==> src/rtl/sram_arbiter.sv <==
// N-client arbiter in front of the single SRAM controller: picks one eligible
// request, issues a one-cycle read/write strobe, waits for completion, acks.
module sram_arbiter #(
  parameter int unsigned N_CLIENTS = 2,
  parameter int unsigned ADDR_W    = 18,
  parameter int unsigned DATA_W    = 16,
  parameter int unsigned RR_MODE   = 0
) (
  input  logic                          clk,
  input  logic                          reset,
  input  logic [N_CLIENTS-1:0]          client_en,
  input  logic [N_CLIENTS-1:0]          req_valid,
  input  logic [N_CLIENTS-1:0]          req_we,
  input  logic [N_CLIENTS*ADDR_W-1:0]   req_addr,
  input  logic [N_CLIENTS*DATA_W-1:0]   req_wdata,
  output logic [N_CLIENTS-1:0]          ack,
  output logic [DATA_W-1:0]             rdata,
  output logic [2:0]                    grant_id,
  output logic                          busy,
  output logic [ADDR_W-1:0]             sram_address,
  output logic [DATA_W-1:0]             sram_data_write,
  output logic                          sram_read,
  output logic                          sram_write,
  input  logic                          sram_ready,
  input  logic [DATA_W-1:0]             sram_data_read
);

  localparam int unsigned ID_W = 3;

  typedef enum logic [1:0] {IDLE, ISSUE, WAIT_BUSY, WAIT_DONE} state_e;

  state_e                state_q, state_d;
  logic [N_CLIENTS-1:0]  ack_q, ack_d;
  logic [DATA_W-1:0]     rdata_q, rdata_d;
  logic [ID_W-1:0]       grant_id_q, grant_id_d;
  logic                  busy_q, busy_d;
  logic [ADDR_W-1:0]     address_q, address_d;
  logic [DATA_W-1:0]     wdata_q, wdata_d;
  logic                  read_q, read_d;
  logic                  write_q, write_d;
  logic                  we_q, we_d;
  logic [ID_W-1:0]       ptr_q, ptr_d;
  logic                  wb_cnt_q, wb_cnt_d;

  logic [7:0]            elig;
  logic                  found;
  logic [ID_W-1:0]       win;
  logic [ADDR_W-1:0]     sel_addr;
  logic [DATA_W-1:0]     sel_wdata;
  logic                  sel_we;

  // k-th candidate in search order: from ptr upward in round-robin, else from 0
  function automatic logic [ID_W-1:0] cand(input logic [ID_W-1:0] p, input int unsigned k);
    int unsigned s;
    s = (RR_MODE != 0) ? 32'(p) + k : k;
    return ID_W'(s % N_CLIENTS);
  endfunction

  // Winner selection and payload mux
  always_comb begin
    elig      = 8'(req_valid & client_en);
    found     = 1'b0;
    win       = '0;
    sel_addr  = '0;
    sel_wdata = '0;
    sel_we    = 1'b0;
    for (int unsigned k = 0; k < N_CLIENTS; k++) begin
      if (!found && elig[cand(ptr_q, k)]) begin
        found = 1'b1;
        win   = cand(ptr_q, k);
      end
    end
    for (int unsigned i = 0; i < N_CLIENTS; i++) begin
      if (ID_W'(i) == win) begin
        sel_addr  = req_addr[i*ADDR_W +: ADDR_W];
        sel_wdata = req_wdata[i*DATA_W +: DATA_W];
        sel_we    = req_we[i];
      end
    end
  end

  // Next-state and registered-output logic
  always_comb begin
    state_d    = state_q;
    ack_d      = '0;
    rdata_d    = rdata_q;
    grant_id_d = grant_id_q;
    address_d  = address_q;
    wdata_d    = wdata_q;
    read_d     = 1'b0;
    write_d    = 1'b0;
    we_d       = we_q;
    ptr_d      = ptr_q;
    wb_cnt_d   = wb_cnt_q;
    case (state_q)
      IDLE: begin
        // ack cycle is skipped: the acked client's req_valid is still stale-high
        if (found && sram_ready && ack_q == '0) begin
          grant_id_d = win;
          address_d  = sel_addr;
          wdata_d    = sel_wdata;
          we_d       = sel_we;
          write_d    = sel_we;
          read_d     = ~sel_we;
          ptr_d      = (win == ID_W'(N_CLIENTS - 1)) ? '0 : win + ID_W'(1);
          state_d    = ISSUE;
        end
      end
      ISSUE: begin
        wb_cnt_d = 1'b0;
        state_d  = WAIT_BUSY;
      end
      WAIT_BUSY: begin
        // controllers that never drop ready are let through after two cycles
        if (!sram_ready || wb_cnt_q) state_d = WAIT_DONE;
        else                         wb_cnt_d = 1'b1;
      end
      WAIT_DONE: begin
        if (sram_ready) begin
          ack_d = N_CLIENTS'(8'h01 << grant_id_q);
          if (!we_q) rdata_d = sram_data_read;
          state_d = IDLE;
        end
      end
      default: state_d = IDLE;
    endcase
    busy_d = (state_d != IDLE);
  end

  always_ff @(posedge clk) begin
    if (reset) begin
      state_q    <= IDLE;
      ack_q      <= '0;
      rdata_q    <= '0;
      grant_id_q <= '0;
      busy_q     <= 1'b0;
      address_q  <= '0;
      wdata_q    <= '0;
      read_q     <= 1'b0;
      write_q    <= 1'b0;
      we_q       <= 1'b0;
      ptr_q      <= '0;
      wb_cnt_q   <= 1'b0;
    end else begin
      state_q    <= state_d;
      ack_q      <= ack_d;
      rdata_q    <= rdata_d;
      grant_id_q <= grant_id_d;
      busy_q     <= busy_d;
      address_q  <= address_d;
      wdata_q    <= wdata_d;
      read_q     <= read_d;
      write_q    <= write_d;
      we_q       <= we_d;
      ptr_q      <= ptr_d;
      wb_cnt_q   <= wb_cnt_d;
    end
  end

  assign ack             = ack_q;
  assign rdata           = rdata_q;
  assign grant_id        = grant_id_q;
  assign busy            = busy_q;
  assign sram_address    = address_q;
  assign sram_data_write = wdata_q;
  assign sram_read       = read_q;
  assign sram_write      = write_q;

endmodule
==> config.mk <==
export PLATFORM = asap7
export DESIGN_NAME = sram_arbiter
export DESIGN_NICKNAME = d
export VERILOG_FILES = /design/src/rtl/sram_arbiter.sv
export SDC_FILE = /design/constraint.sdc
export NUM_CORES = 1
export LEC_CHECK = 0
export BUFFER_PORTS_ARGS = -buffer_cell BUFx3_ASAP7_75t_R
export CORE_MARGIN = 1
export CORE_UTILIZATION = 50
export CORNER = BC
export CTS_BUF_LIST = BUFx4_ASAP7_75t_R
export CTS_CLUSTER_SIZE = 40
export DETAILED_ROUTE_END_ITERATION = 10
export GPL_ROUTABILITY_DRIVEN = 0
export PLACE_DENSITY = 0.84
export RECOVER_POWER = 25
export SYNTH_ARGS = -nofsm -noshare
export SYNTH_HDL_FRONTEND = slang
export SYNTH_SLANG_ARGS = --single-unit
==> constraint.sdc <==
# times in ps, capacitances in fF
create_clock -name clk -period 208 [get_ports clk]
set_input_delay 10.4 -clock clk [delete_from_list [all_inputs] [get_ports clk]]
set_output_delay 10.4 -clock clk [all_outputs]
set_load 1 [all_outputs]
# [Word-level counts from Yosys, hierarchy flattened]
# Cells that the tools add are included.
[classes] eq_ne=5 shifts=1 n_mux=15 n_bitwise=7 reduce_logical=16
[op_table] op="$mux W18" n=2
[op_table] op="$mux W16" n=2
[op_table] op="$pmux W2 S4" n=1
[op_table] op="$mux W1" n=6
[op_table] op="$mux W2" n=3
[op_table] op="$not A1 Y1" n=6
[op_table] op="$reduce_or A3 Y1" n=2
[op_table] op="$eq A2 B2 Y1 const B" n=2
[op_table] op="$logic_not A2 Y1" n=2
[op_table] op="$reduce_and A2 Y1" n=2
[op_table] op="$reduce_bool A2 Y1" n=2
[op_table] op="$eq A1 B3 Y1 const A" n=1
[op_table] op="$logic_and A1 B1 Y1" n=3
[op_table] op="$logic_not A3 Y1" n=1
[op_table] op="$reduce_and A3 Y1" n=1
[op_table] op="$shl A1 B3 Y2 const A" n=1
[op_table] op="$and A2 B2 Y2" n=1
[op_table] op="$eq A2 B1 Y1 const B" n=1
[op_table] op="$logic_not A1 Y1" n=2
[op_table] op="$ne A2 B2 Y1 const B" n=1
[op_table] op="$pmux W1 S2" n=1
[op_table] op="$logic_or A1 B1 Y1" n=1
[totals] register_bits=62 in_bits=93 output_inout_bits=58 elab_cells=55

# [Depth between registers and ports, before layout]
[logic_depth] word_depth=10 mapped_depth=6 depth_no_buf=4

# [Worst setup path before layout]
# No wires, ideal clock.
[synth_path] kind="reg2reg" start="register state_q[1]" end="register busy_q, in the netlist busy" setup_ps=14.9 arrival_time_ps=151.9 required_ps=193.1 slack_ps=41.1 path_stages_with_launch=6 path_buffers=2 synth_period_minus_slack_ps=166.9 cell_sequence="DFFHQNx1 -> AND5x2 -> BUFx6f -> BUFx12f -> AND3x2 -> OR2x6"
[synth_between] elab_chain_len=3 word_cells_on_any_way=9 classes_between="3 x eq/ne; 4 x mux; 2 x reduce/logical"
[synth_lines] element="from (decl)" line_no="32" rtl="state_e state_q, state_d;"
[synth_lines] element="from (signal assigned)" line_no="145" rtl="state_q <= state_d;"
[synth_lines] element="$eq A2 B2 Y1, or another cell as far along" line_no="95" rtl="case (state_q)"
[synth_lines] element="$pmux W2 S4 *" line_no="95"
[synth_lines] element="$reduce_bool A2 Y1 *" line_no="127" rtl="busy_d = (state_d != IDLE);"
[synth_lines] element="to (signal assigned)" line_no="149" rtl="busy_q <= busy_d;"
[synth_lines] element="to (decl)" line_no="36" rtl="logic busy_q, busy_d;"
# Mark *: on every way between the ends. The rest lies on a longest branch, timed or not.
# A chain may end at the register's enable or synchronous reset.

# [Worst setup path in the final report]
[layout_path] start="register state_q[1]" end="register rdata_q[11], in the netlist rdata[11]"
[layout_between] elab_chain_len=2
[layout_lines] element="$eq A2 B2 Y1" line_no="95"
[layout_lines] element="$reduce_and A3 Y1 (no line)"
[layout_lines] element="to (signal assigned)" line_no="147" rtl="rdata_q <= rdata_d;"
[layout_lines] element="to (decl)" line_no="34" rtl="logic [DATA_W-1:0] rdata_q, rdata_d;"
# Every way passes these cells.

==> flow_metrics.tcl <==
set metrics [dict create \
    tightest_slew_ps 94.2 \
    power_density_nw_per_um2 16600 \
    r2r_setup_slack_ps 35 \
    initial_utilization 0.523 \
    hp-class "input port to flop" \
    post-route-period-util 0.830 \
    cts_root_buf "BUFx4" \
    hold_viol_final 0 \
    cp_data_required_time_ps 245 \
    max_freq_mhz 5790 \
    synthCells 352 \
    setup_viol 0 \
    worstSkewPairLatency_ps 45 \
    critPathSlowestCell "DFFHQNx1" \
    final_cell_mix "127 x BUFx3, 100 x BUFx2, 71 x AO21x1, 63 x INVx1, 60 x DFFHQNx1" \
    crit_buf_inv 1 \
    cts_tree "done" \
    fin_tns_setup_ps 0 \
    syn_to_final_growth_pct 44.0 \
    drive_gt1_frac 0.541 \
    cap_violations 0 \
    cp-start-kind "flop" \
    h-tree-depth 3 \
    chipWidth_um 11.2 \
    worst-path-max-fanout 25 \
    dr.pass1.iters 4 \
    yosys_warnings 1 \
    maxSlewHeadroom 0.706 \
    path_cells "OR4x2, BUFx6f, NAND2x1, OA211x2" \
    syn_area_per_cell_um2 0.122 \
    antenna_left 0 \
    final_common_cell "BUFx3" \
    grt_pass1_vias 3870 \
    die-area_um2 127 \
    grt_max_degree 39 \
    peakVddDrop_mv 4.52 \
    drtIter0Drc 124 \
    drv_slew 0 \
    final.setup_skew_ps 2.64 \
    path_class "flop to flop" \
    grt_pass1_wl_um 1740 \
    cts_sinks 60 \
    power.leakage_nw 39.5 \
    yosysSeqAreaShare 0.409 \
    synth_cell_types 25 \
    pin_count 151 \
    critPathTopFamily "simple AND/OR/NAND/NOR gates" \
    dr_total_vias 3918 \
    power_frac_comb 0.274 \
    cts_buffers 9 \
    num_rows 33 \
    syn_area_um2 42.8 \
    vias_per_cell 6.22 \
    whs_ps 2.80 \
    power.clock.fraction 0.257 \
    sequentialPowerShare 0.470 \
    p_switching_uw 272 \
    period_needed_ps 173 \
    rsz0062_at_grt "no" \
    internal-power_uw 754 \
    wirelength_um 1090 \
    ys_async_sr_fraction 0 \
    status "finished, final reports clean" \
    routedWlPerCell_um 1.73 \
    synthFlopType "DFFHQNx1" \
    hpwl_um 751 \
    die_y_um 11.2 \
    antennaDiodeCount 0 \
    cp-end-kind "flop" \
    nNetsFinal 654 \
    coreArea_um2 81.8 \
    crit_arrival_ps 210 \
    grt_use_total 0.107 \
    portBuffers 148 \
    clock_path_buffers 2 \
    grt_overflow 0 \
    drcViolationCount 0 \
    fillers 426 \
    clk_pin_slew_ps 15 \
    ys_ff_latch 60 \
    critPathMaxStageDelay_ps 52 \
    sw_frac_of_total 0.265 \
]
per-stage QoR:
| stage | util | instance area, um^2 | setup slack (ps) | std cells | power, mW |
|---|---|---|---|---|---|
| 6_report | 0.753 | 61.6 | 35.3 | 630 | 1.03 |
| 5_1_grt | 0.753 | 61.6 | 32.2 | 630 | 1.06 |
| 4_1_cts | 0.758 | 62.0 | 38.5 | 630 | 1.04 |
| 3_5_place_dp | 0.680 | 55.6 | 35.6 | 545 | 0.752 |
| 3_3_place_gp | 0.680 | 55.6 | 39.3 | 545 | 0.750 |
| 2_1_floorplan | - | 42.8 | 41.1 | 353 | 0.664 |
worst min-delay path: cells and delay by family:
family        cells  cell delay, ps
buf+inv           3              39
simple gates      1               9
power by group through the flow:
stage | Combinational [mW] | Clock, mW | Sequential [mW]
global placement | 0.254 | 0 | 0.496
CTS | 0.287 | 0.267 | 0.482
floorplan | 0.169 | 0 | 0.495
finish | 0.281 | 0.264 | 0.482
global route | 0.292 | 0.280 | 0.482
detailed placement | 0.256 | 0 | 0.496
layout make-up:
type / instances / area, um^2 / area share
timing repair buffer: 230 / 18.8 / 0.306
multi-input combinational: 195 / 19.3 / 0.313
tie: 2 / 0.0875 / 0.00142
clock inverter: 5 / 0.306 / 0.00497
inverter: 63 / 2.76 / 0.0447
sequential: 60 / 17.5 / 0.284
clock buffer: 9 / 0.919 / 0.0149
tap: 66 / 1.92 / 0.0312
Yosys cell counts, types with 2 or more instances:
library cell | instances | area, um^2
AND2x4 | 2 | 0.292
AND3x1 | 36 | 3.15
AO21x1 | 71 | 6.21
OR3x1 | 4 | 0.350
OA21x2 | 2 | 0.204
OA211x2 | 52 | 6.07
BUFx6f | 7 | 1.02
INVx1 | 63 | 2.76
DFFHQNx1 | 60 | 17.5
NAND2x1 | 18 | 1.57
BUFx3 | 3 | 0.262
BUFx2 | 21 | 1.53
sequential cells by signal, summed over array words and instances, names as in the netlist, 2 cells and up:
| signal | count |
|---|---|
| sram_data_write | 16 |
| rdata | 16 |
| ack | 2 |
| state_q | 2 |
| sram_address | 18 |
routing by layer:
layer | track usage | share of wire | wire length, um
M7 | 0 | 0 | 0
M6 | 0 | 0 | 0
M5 | 0.0627 | 0.082 | 89
M4 | 0.0487 | 0.12 | 129
M3 | 0.206 | 0.46 | 504
M2 | 0.211 | 0.33 | 363
logic make-up (layout without fill, tap and decap cells):
group                  count (synthesis)  in the layout  share of synthesized area
AO/OA/AOI/OAI                        128            128                      0.300
AND/OR/NAND/NOR                       67             67                      0.151
other                                  1              2                    0.00102
buffers and inverters                 96            307                      0.139
flip-flops                            60             60                      0.409
path summary, 6_finish.rpt:
| check | from | to | cells after the start |
|---|---|---|---|
| worst max register to register | state_q[1] | rdata[11] | 4 |
| worst min register to register | grant_id[0] | ack[1] | 2 |
| worst min-delay path | reset | sram_read | 4 |
| worst max-delay path | state_q[1] | rdata[11] | 4 |
repair_timing:
item | 4_1_cts | 5_1_grt
setup buffers | 0 | 0
endpoints found under the hold margin | 55 | 0
resized for setup | 0 | 0
endpoints found under the setup margin | 0 | 0
hold buffers | 71 | 0
No activity file was read; power rests on OpenSTA's default activity.
